<file path="src/rtl/decode_stage.sv">
// -----------------------------------------------------------------------------
// decode_stage
//
// Pipelined RV32IMF instruction decoder sitting between fetch and issue.
// Each accepted 32-bit instruction word (with its PC) is decoded
// combinationally into register indices, a sign-extended immediate, raw
// function fields, a target execution unit and control flags. Illegal
// encodings are flagged and passed on, never dropped. An output register
// plus a one-entry skid register sustain one instruction per cycle while
// keeping fetch_ready_o a pure function of the state register.
//
// Handshake: a transfer happens on a rising clk edge where valid and ready
// are both high. A producer holding valid high keeps its payload stable
// until the transfer; ready may be asserted or withdrawn freely.
//
// Ports:
//   clk_i, rst_i        clock (rising edge), async active-high reset
//   flush_i             synchronous flush; discards held and incoming words
//   fetch_valid_i/ready_o, instr_i, pc_i           upstream side
//   dec_valid_o/ready_i, pc_o, opcode_o, funct3_o, funct7_o,
//   rd_o, rs1_o, rs2_o, rs3_o, imm_o, unit_o,
//   rd_float_o, rs1_float_o, rs2_float_o,
//   writeback_o, illegal_o                         downstream bundle
// -----------------------------------------------------------------------------
module decode_stage (
    input  logic        clk_i,
    input  logic        rst_i,
    input  logic        flush_i,
    input  logic        fetch_valid_i,
    output logic        fetch_ready_o,
    input  logic [31:0] instr_i,
    input  logic [31:0] pc_i,
    output logic        dec_valid_o,
    input  logic        dec_ready_i,
    output logic [31:0] pc_o,
    output logic [6:0]  opcode_o,
    output logic [2:0]  funct3_o,
    output logic [6:0]  funct7_o,
    output logic [4:0]  rd_o,
    output logic [4:0]  rs1_o,
    output logic [4:0]  rs2_o,
    output logic [4:0]  rs3_o,
    output logic [31:0] imm_o,
    output logic [2:0]  unit_o,
    output logic        rd_float_o,
    output logic        rs1_float_o,
    output logic        rs2_float_o,
    output logic        writeback_o,
    output logic        illegal_o
);

    // Major opcodes
    localparam logic [6:0] OP_LOAD    = 7'b0000011;
    localparam logic [6:0] OP_FLOAD   = 7'b0000111;
    localparam logic [6:0] OP_FENCE   = 7'b0001111;
    localparam logic [6:0] OP_ALU_I   = 7'b0010011;
    localparam logic [6:0] OP_AUIPC   = 7'b0010111;
    localparam logic [6:0] OP_STORE   = 7'b0100011;
    localparam logic [6:0] OP_FSTORE  = 7'b0100111;
    localparam logic [6:0] OP_REG     = 7'b0110011;
    localparam logic [6:0] OP_LUI     = 7'b0110111;
    localparam logic [6:0] OP_FMADD   = 7'b1000011;
    localparam logic [6:0] OP_FMSUB   = 7'b1000111;
    localparam logic [6:0] OP_FNMSUB  = 7'b1001011;
    localparam logic [6:0] OP_FNMADD  = 7'b1001111;
    localparam logic [6:0] OP_F_OPS   = 7'b1010011;
    localparam logic [6:0] OP_BRANCH  = 7'b1100011;
    localparam logic [6:0] OP_JALR    = 7'b1100111;
    localparam logic [6:0] OP_JAL     = 7'b1101111;
    localparam logic [6:0] OP_ECSR    = 7'b1110011;

    // F_OPS funct7 values (single precision)
    localparam logic [6:0] F7_FADD    = 7'b0000000;
    localparam logic [6:0] F7_FSUB    = 7'b0000100;
    localparam logic [6:0] F7_FMUL    = 7'b0001000;
    localparam logic [6:0] F7_FDIV    = 7'b0001100;
    localparam logic [6:0] F7_FSQRT   = 7'b0101100;
    localparam logic [6:0] F7_FSGNJ   = 7'b0010000;
    localparam logic [6:0] F7_FMINMAX = 7'b0010100;
    localparam logic [6:0] F7_FCVTW   = 7'b1100000;
    localparam logic [6:0] F7_FMV_CLS = 7'b1110000;
    localparam logic [6:0] F7_FCMP    = 7'b1010000;
    localparam logic [6:0] F7_FCVTS   = 7'b1101000;
    localparam logic [6:0] F7_FMVWX   = 7'b1111000;

    // Execution unit codes
    localparam logic [2:0] UNIT_ALU   = 3'd0;
    localparam logic [2:0] UNIT_BRU   = 3'd1;
    localparam logic [2:0] UNIT_LSU   = 3'd2;
    localparam logic [2:0] UNIT_MDU   = 3'd3;
    localparam logic [2:0] UNIT_FPU   = 3'd4;
    localparam logic [2:0] UNIT_SYS   = 3'd5;
    localparam logic [2:0] UNIT_FENCE = 3'd6;

    typedef struct packed {
        logic [31:0] pc;
        logic [6:0]  opcode;
        logic [2:0]  funct3;
        logic [6:0]  funct7;
        logic [4:0]  rd;
        logic [4:0]  rs1;
        logic [4:0]  rs2;
        logic [4:0]  rs3;
        logic [31:0] imm;
        logic [2:0]  unit;
        logic        rd_float;
        logic        rs1_float;
        logic        rs2_float;
        logic        writeback;
        logic        illegal;
    } bundle_t;

    typedef enum logic [1:0] {
        ST_EMPTY = 2'd0,
        ST_ONE   = 2'd1,
        ST_FULL  = 2'd2
    } state_t;

    state_t  state_q, state_d;
    bundle_t out_q, out_d;
    bundle_t skid_q, skid_d;
    bundle_t dec;

    // ------------------------------------------------------------------
    // Combinational decode of the word currently presented by fetch
    // ------------------------------------------------------------------
    logic [31:0] imm_i, imm_s, imm_b, imm_u, imm_j;
    logic        wb_en;
    logic        uses_rm;

    always_comb begin
        dec     = '0;
        wb_en   = 1'b0;
        uses_rm = 1'b0;

        imm_i = {{20{instr_i[31]}}, instr_i[31:20]};
        imm_s = {{20{instr_i[31]}}, instr_i[31:25], instr_i[11:7]};
        imm_b = {{19{instr_i[31]}}, instr_i[31], instr_i[7], instr_i[30:25],
                 instr_i[11:8], 1'b0};
        imm_u = {instr_i[31:12], 12'b0};
        imm_j = {{11{instr_i[31]}}, instr_i[31], instr_i[19:12], instr_i[20],
                 instr_i[30:21], 1'b0};

        dec.pc     = pc_i;
        dec.opcode = instr_i[6:0];
        dec.funct3 = instr_i[14:12];
        dec.funct7 = instr_i[31:25];
        dec.rd     = instr_i[11:7];
        dec.rs1    = instr_i[19:15];
        dec.rs2    = instr_i[24:20];
        dec.rs3    = instr_i[31:27];

        // Unknown opcodes fall through to the default arm: unit stays ALU,
        // immediate stays zero, and the word is marked illegal.
        unique case (dec.opcode)
            OP_LUI, OP_AUIPC: begin
                dec.unit = UNIT_ALU;
                dec.imm  = imm_u;
                wb_en    = 1'b1;
            end
            OP_ALU_I: begin
                dec.unit = UNIT_ALU;
                dec.imm  = imm_i;
                wb_en    = 1'b1;
                // Shift-immediate forms reuse imm[11:5] as funct7
                if (dec.funct3 == 3'b001 && dec.funct7 != 7'b0000000)
                    dec.illegal = 1'b1;
                if (dec.funct3 == 3'b101 && dec.funct7 != 7'b0000000 &&
                    dec.funct7 != 7'b0100000)
                    dec.illegal = 1'b1;
            end
            OP_REG: begin
                dec.unit = (dec.funct7 == 7'b0000001) ? UNIT_MDU : UNIT_ALU;
                wb_en    = 1'b1;
                if (dec.funct7 != 7'b0000000 && dec.funct7 != 7'b0100000 &&
                    dec.funct7 != 7'b0000001)
                    dec.illegal = 1'b1;
                if (dec.funct7 == 7'b0100000 && dec.funct3 != 3'b000 &&
                    dec.funct3 != 3'b101)
                    dec.illegal = 1'b1;
            end
            OP_BRANCH: begin
                dec.unit = UNIT_BRU;
                dec.imm  = imm_b;
                if (dec.funct3 == 3'b010 || dec.funct3 == 3'b011)
                    dec.illegal = 1'b1;
            end
            OP_JAL: begin
                dec.unit = UNIT_BRU;
                dec.imm  = imm_j;
                wb_en    = 1'b1;
            end
            OP_JALR: begin
                dec.unit = UNIT_BRU;
                dec.imm  = imm_i;
                wb_en    = 1'b1;
            end
            OP_LOAD: begin
                dec.unit = UNIT_LSU;
                dec.imm  = imm_i;
                wb_en    = 1'b1;
                if (dec.funct3 == 3'b011 || dec.funct3 == 3'b110 ||
                    dec.funct3 == 3'b111)
                    dec.illegal = 1'b1;
            end
            OP_STORE: begin
                dec.unit = UNIT_LSU;
                dec.imm  = imm_s;
                if (dec.funct3 > 3'b010)
                    dec.illegal = 1'b1;
            end
            OP_FLOAD: begin
                dec.unit     = UNIT_LSU;
                dec.imm      = imm_i;
                dec.rd_float = 1'b1;
                wb_en        = 1'b1;
                if (dec.funct3 != 3'b010)
                    dec.illegal = 1'b1;
            end
            OP_FSTORE: begin
                dec.unit      = UNIT_LSU;
                dec.imm       = imm_s;
                dec.rs2_float = 1'b1;
                if (dec.funct3 != 3'b010)
                    dec.illegal = 1'b1;
            end
            OP_FMADD, OP_FMSUB, OP_FNMSUB, OP_FNMADD: begin
                dec.unit      = UNIT_FPU;
                dec.rd_float  = 1'b1;
                dec.rs1_float = 1'b1;
                dec.rs2_float = 1'b1;
                wb_en         = 1'b1;
                uses_rm       = 1'b1;
                // funct2 selects the format; only single precision exists
                if (instr_i[26:25] != 2'b00)
                    dec.illegal = 1'b1;
            end
            OP_F_OPS: begin
                dec.unit      = UNIT_FPU;
                dec.rs2_float = 1'b1;
                wb_en         = 1'b1;
                uses_rm       = 1'b1;
                unique case (dec.funct7)
                    F7_FADD, F7_FSUB, F7_FMUL, F7_FDIV, F7_FSQRT,
                    F7_FSGNJ, F7_FMINMAX: begin
                        dec.rd_float  = 1'b1;
                        dec.rs1_float = 1'b1;
                    end
                    // FP source, integer destination
                    F7_FCVTW, F7_FMV_CLS, F7_FCMP: begin
                        dec.rs1_float = 1'b1;
                    end
                    // integer source, FP destination
                    F7_FCVTS, F7_FMVWX: begin
                        dec.rd_float = 1'b1;
                    end
                    default: dec.illegal = 1'b1;
                endcase
            end
            OP_FENCE: begin
                dec.unit = UNIT_FENCE;
                if (dec.funct3 > 3'b001)
                    dec.illegal = 1'b1;
            end
            OP_ECSR: begin
                dec.unit = UNIT_SYS;
                dec.imm  = imm_i;
                // funct3 = 000 is ECALL/EBREAK, which write nothing
                wb_en    = (dec.funct3 != 3'b000);
                if (dec.funct3 == 3'b100)
                    dec.illegal = 1'b1;
            end
            default: dec.illegal = 1'b1;
        endcase

        if (uses_rm && (dec.funct3 == 3'b101 || dec.funct3 == 3'b110))
            dec.illegal = 1'b1;
        if (instr_i[1:0] != 2'b11)
            dec.illegal = 1'b1;

        // x0 as an integer destination is a discard; f0 is a real register
        dec.writeback = wb_en && !dec.illegal &&
                        (dec.rd_float || dec.rd != 5'd0);
    end

    // ------------------------------------------------------------------
    // Output register + skid buffer control
    // ------------------------------------------------------------------
    logic accept;
    logic deliver;

    assign fetch_ready_o = (state_q != ST_FULL);
    assign dec_valid_o   = (state_q != ST_EMPTY);
    assign accept        = fetch_valid_i && fetch_ready_o;
    assign deliver       = dec_valid_o && dec_ready_i;

    always_comb begin
        state_d = state_q;
        out_d   = out_q;
        skid_d  = skid_q;

        unique case (state_q)
            ST_EMPTY: begin
                if (accept) begin
                    state_d = ST_ONE;
                    out_d   = dec;
                end
            end
            ST_ONE: begin
                if (accept && deliver) begin
                    out_d = dec;
                end else if (accept) begin
                    // Output is stalled: keep it stable, park the new word
                    state_d = ST_FULL;
                    skid_d  = dec;
                end else if (deliver) begin
                    state_d = ST_EMPTY;
                end
            end
            ST_FULL: begin
                if (deliver) begin
                    state_d = ST_ONE;
                    out_d   = skid_q;
                end
            end
            default: state_d = ST_EMPTY;
        endcase

        // Flush overrides any same-cycle transfer; payload registers are
        // left as they were since nothing is valid afterwards.
        if (flush_i) begin
            state_d = ST_EMPTY;
            out_d   = out_q;
            skid_d  = skid_q;
        end
    end

    always_ff @(posedge clk_i or posedge rst_i) begin
        if (rst_i) begin
            state_q <= ST_EMPTY;
            out_q   <= '0;
            skid_q  <= '0;
        end else begin
            state_q <= state_d;
            out_q   <= out_d;
            skid_q  <= skid_d;
        end
    end

    assign pc_o        = out_q.pc;
    assign opcode_o    = out_q.opcode;
    assign funct3_o    = out_q.funct3;
    assign funct7_o    = out_q.funct7;
    assign rd_o        = out_q.rd;
    assign rs1_o       = out_q.rs1;
    assign rs2_o       = out_q.rs2;
    assign rs3_o       = out_q.rs3;
    assign imm_o       = out_q.imm;
    assign unit_o      = out_q.unit;
    assign rd_float_o  = out_q.rd_float;
    assign rs1_float_o = out_q.rs1_float;
    assign rs2_float_o = out_q.rs2_float;
    assign writeback_o = out_q.writeback;
    assign illegal_o   = out_q.illegal;

endmodule

</file>
<file path="config.mk">
export PLATFORM = ihp-sg13g2
export DESIGN_NAME = decode_stage
export DESIGN_NICKNAME = d
export VERILOG_FILES = /design/src/rtl/decode_stage.sv
export SDC_FILE = /design/constraint.sdc
export NUM_CORES = 1
export LEC_CHECK = 0
export BUFFER_PORTS_ARGS = -buffer_cell sg13g2_buf_2
export CORE_MARGIN = 24
export CORE_UTILIZATION = 57
export CTS_CLUSTER_SIZE = 6
export DETAILED_ROUTE_END_ITERATION = 8
export GPL_ROUTABILITY_DRIVEN = 0
export GPL_TIMING_DRIVEN = 1
export PLACE_DENSITY = 0.8
export SYNTH_ARGS = -nofsm -noshare
export SYNTH_HDL_FRONTEND = slang
export SYNTH_SLANG_ARGS = --single-unit
</file>
<file path="constraint.sdc">
create_clock -name clk_i -period 6 [get_ports clk_i]
set_input_delay 0.6 -clock clk_i [delete_from_list [all_inputs] [get_ports clk_i]]
set_output_delay 0.6 -clock clk_i [all_outputs]
set_load 0.005 [all_outputs]
</file>
# [After elaboration in Yosys (flattened, before gate mapping)]
# Index checks and enable logic that the tools add are counted.
# W data, S select, Z words.
[word_totals] regBits=220 in_bits=69 out_inout_bits=111 wordCells=169
[op_classes] magnitude_cmp=2 eq_ne=53 muxes=36 bitwise=2 n_reduce_logical=45
[op_table] cell="$mux W109" n=3
[op_table] cell="$pmux W109 S3" n=1
[op_table] cell="$pmux W32 S5" n=1
[op_table] cell="$eq A7 B7 Y1 const B" n=14
[op_table] cell="$eq A7 B6 Y1 const B" n=6
[op_table] cell="$eq A7 B5 Y1 const B" n=4
[op_table] cell="$eq A7 B4 Y1 const B" n=3
[op_table] cell="$mux W1" n=18
[op_table] cell="$pmux W3 S6" n=1
[op_table] cell="$reduce_or A5 Y1" n=3
[op_table] cell="$eq A7 B3 Y1 const B" n=2
[op_table] cell="$mux W2" n=7
[op_table] cell="$logic_and A1 B1 Y1" n=13
[op_table] cell="$reduce_or A13 Y1" n=1
[op_table] cell="$eq A3 B3 Y1 const B" n=4
[op_table] cell="$ne A3 B3 Y1 const B" n=4
[op_table] cell="$reduce_or A12 Y1" n=1
[op_table] cell="$reduce_or A4 Y1" n=3
[op_table] cell="$pmux W1 S11" n=1
[op_table] cell="$ne A2 B2 Y1 const B" n=5
[op_table] cell="$reduce_or A10 Y1" n=1
[op_table] cell="$reduce_or A9 Y1" n=1
[op_table] cell="$reduce_and A4 Y1" n=2
[op_table] cell="$eq A7 B1 Y1 const B" n=1
[op_table] cell="other kinds (26)" n=38

# [Depth between registers and ports, before layout]
# Gate-level depths: netlist of the first run.
[logic_depth] depth_word=13 depth_mapped=9 mapped_depth_nobuf=6

# [Worst setup path before layout of the first run]
# No wires, ideal clock.
[synth_path] path_kind="input to register" from="input port instr_i[2]" to="register out_q (netlist bit imm_o[20])" setup_ns=0.117 arrival_ns=1.428 required_ns=5.883 path_slack_ns=4.455 path_stages=8 n_path_buf=2 path_cell_list="buf_8 > mux2_1 > nand3b_1 > a21oi_2 > a21oi_2 > buf_4 > a221oi_1 > a21o_1"
[synth_via] elab_chain_cells=5 word_cells_on_any_way=18 classes_between="eq/ne: 11; mux: 4; reduce/logical: 3"
[synth_rtl] element="start: declaration" line="31" text="input logic [31:0] instr_i,"
[synth_rtl] element="$eq A7 B7 Y1 (tied with other cells)" line="155" text="unique case (dec.opcode)"
[synth_rtl] element="$reduce_or A5 Y1 (no source line) / $reduce_or A2 Y1 (equally long branches)"
[synth_rtl] element="$pmux W32 S5 (*)" line="155"
[synth_rtl] element="$mux W109, on equally long branches" line="310, 304"
[synth_rtl] element="$pmux W109 S3 (*)" line="302" text="unique case (state_q)"
[synth_rtl] element="end signal: assignment" line="345" text="out_q <= out_d;"
[synth_rtl] element="end: declaration" line="120" text="bundle_t out_q, out_d;"
# Mark *: on every way between the ends. The rest lies on a longest branch, timed or not. The select of a mux whose other input is x is not followed.
# A chain may end at the register's enable or synchronous reset.

# [Final worst setup path of the first run]
[layout_path] from="input port fetch_valid_i" to="register out_q (netlist bit opcode_o[5])"
[layout_via] elab_chain_cells=4 word_cells_on_any_way=5 classes_between="eq/ne: 2; reduce/logical: 3"
[layout_rtl] element="start: declaration" line="29" text="input logic fetch_valid_i,"
[layout_rtl] element="$logic_and A1 B1 Y1 (*)" line="294" text="assign accept = fetch_valid_i && fetch_ready_o;"
[layout_rtl] element="$logic_and A1 B1 Y1" line="310" text="if (accept && deliver) begin"
[layout_rtl] element="$ne A2 B2 Y1 (no source line)"
[layout_rtl] element="$reduce_and A5 Y1 (no source line) (*)"
# Mark *: on every way between the ends. The rest lies on a longest branch, timed or not.

==> flow_summary_export.csv, run 1 <==
group,metric,value,unit
status,status,"complete, no violations",
synthesis,synth_area,18600,sq um
finish,mostFrequentLayoutCell,"dfrbpq_1",
cts,cts_tree,"done",
setup_path,endpoint,"opcode_o[5]",
setup_path,r2r-start,"state_q[1]",
route,drt_first_iter_violations,553,
global_route,grt_usage,0.0989,
synthesis,synth_cell_types,34,
timing,period_minus_slack,2080,ps
setup_path,worstPathArrival,2250,ps
floorplanning,core-area,32100,sq um
floorplanning,nWellTaps,0,
synthesis,synth_fp_nets,1107,
finish,syn_to_final_growth,18.9,%
global_route,grt_max_degree,9,
setup_path,worst-r2r-cell-count,11,
timing,slew-limit-headroom,0.851,
cts,numCtsBuffers,44,
synthesis,synth_seq_area_share,0.552,
placement,dpl-instance-area,20100,sq um
route,vias,8529,
setup_path,required,6170,ps
setup_path,r2r_slack,4080,ps
cts,htree_levels,3,
placement,dp_hpwl,30.9,mm
finish,diodes,0,
global_route,first_global_vias,8630,
timing,tightestPinTransition,374,ps
setup_path,critPathMostFrequentCell,"buf_1",
power,vdd_drop_max,3250,uV
timing,drv_fanout,0,
global_route,grt_antenna_before_repair,0,
placement,portBuffers,179,
setup_path,r2r-end,"opcode_o[5]",
route,vias_per_cell,6.52,
setup_path,worstSetupStartpoint,"fetch_valid_i",
synthesis,ys_ff_latch,210,
global_route,grt_overflow,0,
floorplanning,initial_core_util,0.581,
setup_path,critical_path.top_delay_family,"buffers and inverters",
timing,fmax,480,MHz
power,pwr_density_cell,191,nW/um^2
setup_path,crit_type,"primary input to register",
timing,postLayoutSetupSlackWorst,3920,ps
timing,timing.final.crit_share,0.347,
setup_path,end_kind,"register",
setup_path,crit_path_start_kind,"primary input",
route,drt-pass1-iter-count,5,
synthesis,synth_flop_cell,"dfrbpq_1",
job,drv_cap,0,
setup_path,path_depth,12,
finish,nFillCells,1451,
route,ant_nets,0,
route,drc,0,
cts,clkLatencyLatePin,300,ps
route,wl_per_cell,30.2,um
finish,layout-drive-gt1-share,0.182,
synthesis,yosys_warnings,1,
floorplanning,fp.dieW,229,um
timing,tns,0,ps
cts,cts.sinks,210,
finish,layout_common_cells,"210 x dfrbpq_1, 179 x buf_2, 139 x o21ai_1",
setup_path,crit_chain,"buf_2 -> nor2b_1 -> o21ai_1 -> a21o_1 -> buf_1 -> buf_1 -> buf_1 -> buf_1 -> buf_1 -> buf_1 -> nand2_1 -> o21ai_1",
hold_path,hold_class,"register to register",
floorplanning,die-area,52400,sq um
global_route,grt_pass1_wl,60.3,mm
power,totalPowerFinal,4.23,mW
cts,clockBufferDepth,3,
setup_path,cpPeakStageDelay,230,ps
route,finalWirelength,39.6,mm
cts,ctsHoldBuffers,0,
timing,hold_violations,0,
timing,setup_violations,0,
cts,clk_pin_slew,20,ps
setup_path,crit_slowest_cell,"a21o_1",
floorplanning,ios,180,
cts,cts_setup_buffers,0,
floorplanning,placementRows,47,
setup_path,crit_buf_inv,7,
timing,final_max_slew_viol_count,0,
timing,skew,7.72,ps
finish,layout.nets,1374,
cts,cts_resized,0,
setup_path,crit_fanout,8,
placement,place_ws,3630,ps
cts,cts_root_buffer,"buf_8",
power,p_leak,788,nW
finish,fin_util,0.691,
floorplanning,die_h,229,um
timing,rsz0062_at_grt,"false",
synthesis,syn_area_per_cell,18.0,sq um
finish,stdcell_area,22200,sq um
synthesis,syn_inst,1038,
-- synthesized netlist by cell type, types with 3 or more instances --
master,instances,area (sq um)
nand3b_1,4,50.8
dfrbpq_1,210,10300
nor2b_1,10,90.7
buf_2,39,354
nand4_1,3,32.7
nor4_1,3,32.7
or2_1,10,90.7
nand2b_1,10,90.7
buf_1,29,210
a21o_1,18,229
nor3_1,8,72.6
nor2_1,26,189
buf_8,19,448
nand2_1,127,922
a22oi_1,27,293
and3_1,7,88.9
inv_1,36,196
a221oi_1,14,203
mux2_1,71,1290
and2_1,67,608
a21oi_1,115,1040
o21ai_1,139,1260
buf_4,8,116
nand3_1,22,200
-- power by group --
part	internal, mW	switching [mW]	total [mW]
combinational	0.185	0.199	0.385
clock	1.07	0.461	1.53
sequential	2.23	0.0814	2.31
-- routing by layer --
metal,GRT usage,routed length (um),vias to the layer above
Metal5,0,12,-
Metal4,0,1380,6
Metal3,0.166,18800,248
Metal2,0.237,19400,3991
Metal1,-,-,4284
-- worst min-delay path by stage --
stage	cells past startpoint	startpoint	end	slack, ps
finish	2	rs1_o[2]	rs1_o[2]	280
floorplan	2	skid_q[59]	skid_q[59]	260
CTS	2	rd_o[3]	rd_o[3]	280
detailed placement	2	pc_o[27]	pc_o[27]	280
global route	2	pc_o[27]	pc_o[27]	290
global placement	2	skid_q[59]	skid_q[59]	270
-- kinds of logic after synthesis --
group,share of synthesized area
muxes,0.0702
DFF,0.552
and+or+nand+nor,0.141
xor gates and xnor gates,0.00156
AOI/OAI and AO/OA,0.164
buffers and inverters,0.0710
-- stage by stage --
stage | instances | hold WS [ps]
floorplan | 1038 | 262
global placement | 1259 | 271
detailed placement | 1259 | 276
CTS | 1308 | 283
global route | 1308 | 294
finish | 1308 | 279
-- layout make-up --
type / count / area, sq um / area share
clock buffers: 49 / 2030 / 0.0915
inverters: 36 / 196 / 0.00884
multi-input cells: 697 / 7030 / 0.317
repair buffers: 316 / 2620 / 0.118
flip-flops and latches: 210 / 10300 / 0.464
-- state kept, by name (all words and copies together) (netlist names), 2 cells and up --
signal and count:
rs1_o 5, pc_o 32, state_q 2, imm_o 32
funct3_o 3, opcode_o 7, rs2_o 5, funct7_o 7
skid_q 104, rd_o 5, unit_o 3
-- worst reg2reg max path, stage delays in order, from the launching register on --
cell	delay [ps]
dfrbpq_1	220
nor2b_1	90
o21ai_1	160
a21o_1	230
buf_1	150
buf_1	160
buf_1	170
buf_1	190
buf_1	170
buf_1	150
nand2_1	70
o21ai_1	40
Note: power is estimated with default switching activity, not from simulation.
==> run 2, diff against run 1 <==
Settings changed: CORE_UTILIZATION 57 to 51, PLACE_DENSITY 0.8 to 0.76.
Clock period 6 ns to 1.7 ns, I/O delays scaled along.
==> run 2 against run 1 <==
  * Register-to-register slack worse by 3900 ps
  * Via count rose by 0.76%
  * Die area grew 9.2%
  * Clock power grew to 3.5 times the previous value
  * Flip-flop and latch count is the same
  * Clock skew fell by 0.81 ps
  * Cell count up 3.1%
  * Non-clock buffer count rose by 40
  * Count of clock-buffer cells in the layout unchanged
  * Wire length is 4.9% higher
  * Power grew to 3.5 times the previous value
  * Setup slack worse by 3800 ps
  * Largest cell class unchanged
==> flow_summary_export.csv, run 2 (same netlist as run 1, synthesis figures left out) <==
group,metric,value,unit
cts,cts_tree,"done",
setup_path,crit_chain,"nor2b_1 -> o21ai_1 -> a21o_1 -> buf_8 -> buf_8 -> buf_1 -> buf_2 -> nand2_1 -> o21ai_1",
timing,hold_violations,0,
route,vias,8594,
setup_path,cpPeakStageDelay,270,ps
floorplanning,placementRows,49,
route,drc,0,
global_route,first_global_vias,8854,
setup_path,crit_fanout,8,
cts,cts_resized,0,
finish,diodes,0,
cts,ctsHoldBuffers,0,
placement,portBuffers,179,
finish,stdcell_count,1348,
floorplanning,nWellTaps,0,
placement,dp_hpwl,32.7,mm
finish,largest_register_ffs,104,
global_route,grt_pass1_wl,63.1,mm
setup_path,crit_type,"register to register",
power,pwr_density_cell,663,nW/um^2
global_route,grt_usage,0.0938,
floorplanning,die_h,239,um
cts,clockBufferDepth,3,
setup_path,crit_slowest_cell,"a21o_1",
timing,slew-limit-headroom,0.867,
route,drt-pass1-iter-count,5,
cts,cts_setup_buffers,0,
cts,cts_root_buffer,"buf_8",
floorplanning,initial_core_util,0.527,
global_route,grt_antenna_before_repair,0,
finish,layout-drive-gt1-share,0.197,
timing,tightestPinTransition,334,ps
finish,mostFrequentLayoutCell,"dfrbpq_1",
finish,top_register,"skid_q",
status,status,"complete, no violations",
route,ant_nets,0,
route,drt_first_iter_violations,585,
cts,htree_levels,3,
floorplanning,core-area,35400,sq um
setup_path,worstPathArrival,1700,ps
finish,layout.nets,1414,
timing,rsz0062_at_grt,"false",
setup_path,r2r_slack,160,ps
timing,drv_fanout,0,
route,vias_per_cell,6.38,
global_route,grt_max_degree,9,
route,finalWirelength,41.5,mm
timing,fmax,649,MHz
timing,final_max_slew_viol_count,0,
setup_path,required,1860,ps
timing,period_minus_slack,1540,ps
power,p_leak,972,nW
job,drv_cap,0,
cts,clk_pin_slew,20,ps
floorplanning,ios,180,
setup_path,end_kind,"register",
cts,clkLatencyLatePin,300,ps
cts,cts.sinks,210,
timing,skew,6.91,ps
hold_path,hold_class,"primary input to register",
power,vdd_drop_max,18400,uV
placement,dpl.cell_count,1299,
floorplanning,fp.dieW,239,um
route,wl_per_cell,30.8,um
cts,numCtsBuffers,44,
finish,syn_to_final_growth,21.2,%
global_route,grt_overflow,0,
finish,layout_common_cells,"210 x dfrbpq_1, 196 x buf_2, 151 x buf_1",
floorplanning,die-area,57200,sq um
setup_path,crit_path_start_kind,"register",
timing,timing.final.crit_share,0.907,
timing,tns,0,ps
timing,setup_violations,0,
## run 2: worst max-delay path, delay by kind of cell, from the launching register on
| family | cells | cell delay (ps) |
|---|---|---|
| buffers and inverters | 4 | 550 |
| AO/OA/AOI/OAI | 3 | 480 |
| flip-flops | 1 | 220 |
| AND/OR/NAND/NOR | 2 | 160 |
## run 2: worst paths after layout
| check | end | start | cells after the start |
|---|---|---|---|
| max | opcode_o[2] | state_q[1] | 9 |
| min | state_q[0] | flush_i | 2 |
| min reg2reg | opcode_o[0] | opcode_o[0] | 2 |
| max in group asynchronous | pc_o[4] | rst_i | 5 |
| max reg2reg | opcode_o[2] | state_q[1] | 9 |
| min in group asynchronous | skid_q[76] | rst_i | 3 |
## run 2: report_power, final
| group | switching [mW] | total (mW) | internal [mW] |
|---|---|---|---|
| logic | 0.719 | 1.41 | 0.688 |
| clock network | 1.64 | 5.42 | 3.79 |
| registers | 0.285 | 8.16 | 7.87 |
| total | 2.64 | 15.0 | 12.3 |
## run 2: cell type report
type | count | area [sq um]
Fill cell | 1696 | 12800
Sequential cell | 210 | 10300
Multi-Input combinational cell | 697 | 7030
Timing Repair Buffer | 356 | 3050
Clock buffer | 49 | 2030
Inverter | 36 | 201
## run 2: per-stage QoR
step / instance area, sq um / total power, mW / setup WS (ps) / util / hold slack [ps]
2_1_floorplan: 18700 / 8.94 / 400 / - / 223
3_3_place_gp: 20600 / 9.55 / 288 / 0.581 / 270
6_report: 22600 / 15.0 / 158 / 0.639 / 31.2
4_1_cts: 22600 / 15.0 / 146 / 0.639 / 3.42
3_5_place_dp: 20600 / 9.61 / 121 / 0.581 / 275
5_1_grt: 22600 / 15.4 / 25.8 / 0.639 / 12.0
## run 2: metal layers
metal   track usage  routed length [um]  vias up
Metal1            -                   -     4363
Metal2        0.229               21100     3957
Metal3        0.153               19000      266
Metal4      0.00135                1380        8
Metal5            0                  39        -
==> run 3, diff against run 2 <==
==> constraint.sdc (replaced) <==
create_clock -name clk_i -period 1.7 [get_ports clk_i]
set_input_delay 0.34 -clock clk_i [delete_from_list [all_inputs] [get_ports clk_i]]
set_output_delay 0.34 -clock clk_i [all_outputs]
set_load 0.005 [all_outputs]
==> run 3 against run 2 <==
  * Fmax up 11%
  * Highest routed layer is now Metal4
  * Largest power group unchanged
  * Non-clock buffer count is the same
  * Count of clock-buffer cells in the layout did not move
  * Global-route usage shrank 0.063 points
==> flow_summary_export.csv, run 3 (same netlist as run 1, synthesis figures left out) <==
group,metric,value,unit
status,status,"complete, no violations",
route,drt-pass1-iter-count,4,
floorplanning,fp.dieW,239,um
timing,drv_fanout,0,
cts,clkLatencyLatePin,310,ps
power,switching_share,0.176,
placement,place_ws,146,ps
global_route,grt_max_degree,9,
timing,fmax,722,MHz
route,ant_nets,0,
route,wl_per_cell,30.5,um
power,seq_power_share,0.544,
cts,cts_root_buffer,"buf_8",
timing,final_max_slew_viol_count,0,
power,pwr_density_cell,663,nW/um^2
timing,skew,10.2,ps
floorplanning,die-area,57200,sq um
global_route,grt_pass1_wl,62.3,mm
timing,postLayoutSetupSlackWorst,315,ps
cts,numCtsBuffers,44,
global_route,grt_overflow,0,
timing,rsz0062_at_grt,"false",
timing,tns,0,ps
power,combPwrFrac,0.094,
timing,slew-limit-headroom,0.880,
power,clkPwrFrac,0.362,
cts,cts.sinks,210,
cts,cts_tree,"done",
global_route,grt_usage,0.0931,
finish,top_register,"skid_q",
setup_path,required,1860,ps
global_route,first_global_vias,8861,
setup_path,crit_chain,"nor2b_1 -> buf_2 -> buf_1 -> buf_1 -> and2_1 -> a21oi_1 -> o21ai_1",
setup_path,end_kind,"register",
finish,mostFrequentLayoutCell,"dfrbpq_1",
floorplanning,placementRows,49,
setup_path,cpPeakStageDelay,220,ps
setup_path,crit_type,"register to register",
floorplanning,initial_core_util,0.527,
power,p_leak,970,nW
timing,tightestPinTransition,302,ps
route,drc,0,
route,vias_per_cell,6.40,
cts,cts_resized,0,
route,drt_first_iter_violations,472,
placement,portBuffers,179,
floorplanning,die_h,239,um
cts,htree_levels,3,
setup_path,crit_path_start_kind,"register",
cts,ctsHoldBuffers,0,
finish,diodes,0,
route,vias,8624,
timing,period_minus_slack,1380,ps
power,intPower,12.3,mW
setup_path,worstPathArrival,1550,ps
route,finalWirelength,41.1,mm
floorplanning,core-area,35400,sq um
finish,layout_common_cells,"210 x dfrbpq_1, 207 x buf_2, 140 x buf_1",
finish,syn_to_final_growth,21.3,%
cts,clockBufferDepth,3,
power,p_switching,2.64,mW
timing,setup_violations,0,
timing,timing.final.crit_share,0.815,
floorplanning,ios,180,
cts,clk_pin_slew,20,ps
finish,layout.nets,1414,
power,vdd_drop_max,8480,uV
setup_path,crit_fanout,8,
finish,layout-drive-gt1-share,0.205,
finish,largest_register_ffs,104,
setup_path,critPathMostFrequentCell,"buf_1",
job,drv_cap,0,
placement,dp_hpwl,32.4,mm
floorplanning,nWellTaps,0,
cts,cts_setup_buffers,0,
timing,hold_violations,0,
hold_path,hold_class,"primary input to register",
setup_path,crit_slowest_cell,"dfrbpq_1",
global_route,grt_antenna_before_repair,0,
## run 3: per-layer routing
metal | up-vias | wire length [um] | GRT usage
Metal4 | 0 | 1230 | 0.00113
Metal3 | 226 | 19100 | 0.154
Metal5 | - | 0 | 0
Metal2 | 4026 | 20800 | 0.224
Metal1 | 4372 | - | -
## run 3: layout make-up
type | instances | area (sq um)
inverter | 36 | 201
multi-input combinational | 697 | 7030
clock buffer | 49 | 2030
sequential | 210 | 10300
timing repair buffer | 356 | 3060
fill | 1711 | 12800
## run 3: critical path, delay by kind of cell (launching register included)
| kind | cells | cell delay (ps) |
|---|---|---|
| buf+inv | 3 | 560 |
| flops | 1 | 220 |
| simple gates | 2 | 280 |
| compound gates | 2 | 180 |
## run 3: worst paths after layout
path,end,startpoint,depth (start not counted),slack [ps]
setup reg to reg,rs2_o[3],state_q[1],7,320
max in group asynchronous,pc_o[13],rst_i,6,750
min in group asynchronous,skid_q[77],rst_i,3,380
setup / recovery,rs2_o[3],state_q[1],7,320
hold / removal,state_q[0],flush_i,2,190
hold reg to reg,illegal_o,illegal_o,2,280
## run 3: metrics by stage
step | cells | instance area, sq um | hold slack, ps | utilization | power (mW)
2_1_floorplan | 1038 | 18700 | 262 | - | 8.94
3_3_place_gp | 1298 | 20600 | 271 | 0.581 | 9.55
3_5_place_dp | 1299 | 20600 | 275 | 0.582 | 9.61
4_1_cts | 1348 | 22600 | 165 | 0.639 | 15.0
5_1_grt | 1348 | 22600 | 164 | 0.639 | 15.4
6_report | 1348 | 22600 | 190 | 0.639 | 15.0
## run 3: power by group through the flow
stage	combinational [mW]	sequential [mW]	clock [mW]
floorplan	0.802	8.14	0
global placement	1.38	8.17	0
detailed placement	1.41	8.20	0
CTS	1.42	8.16	5.45
global route	1.56	8.22	5.64
finish	1.40	8.16	5.43
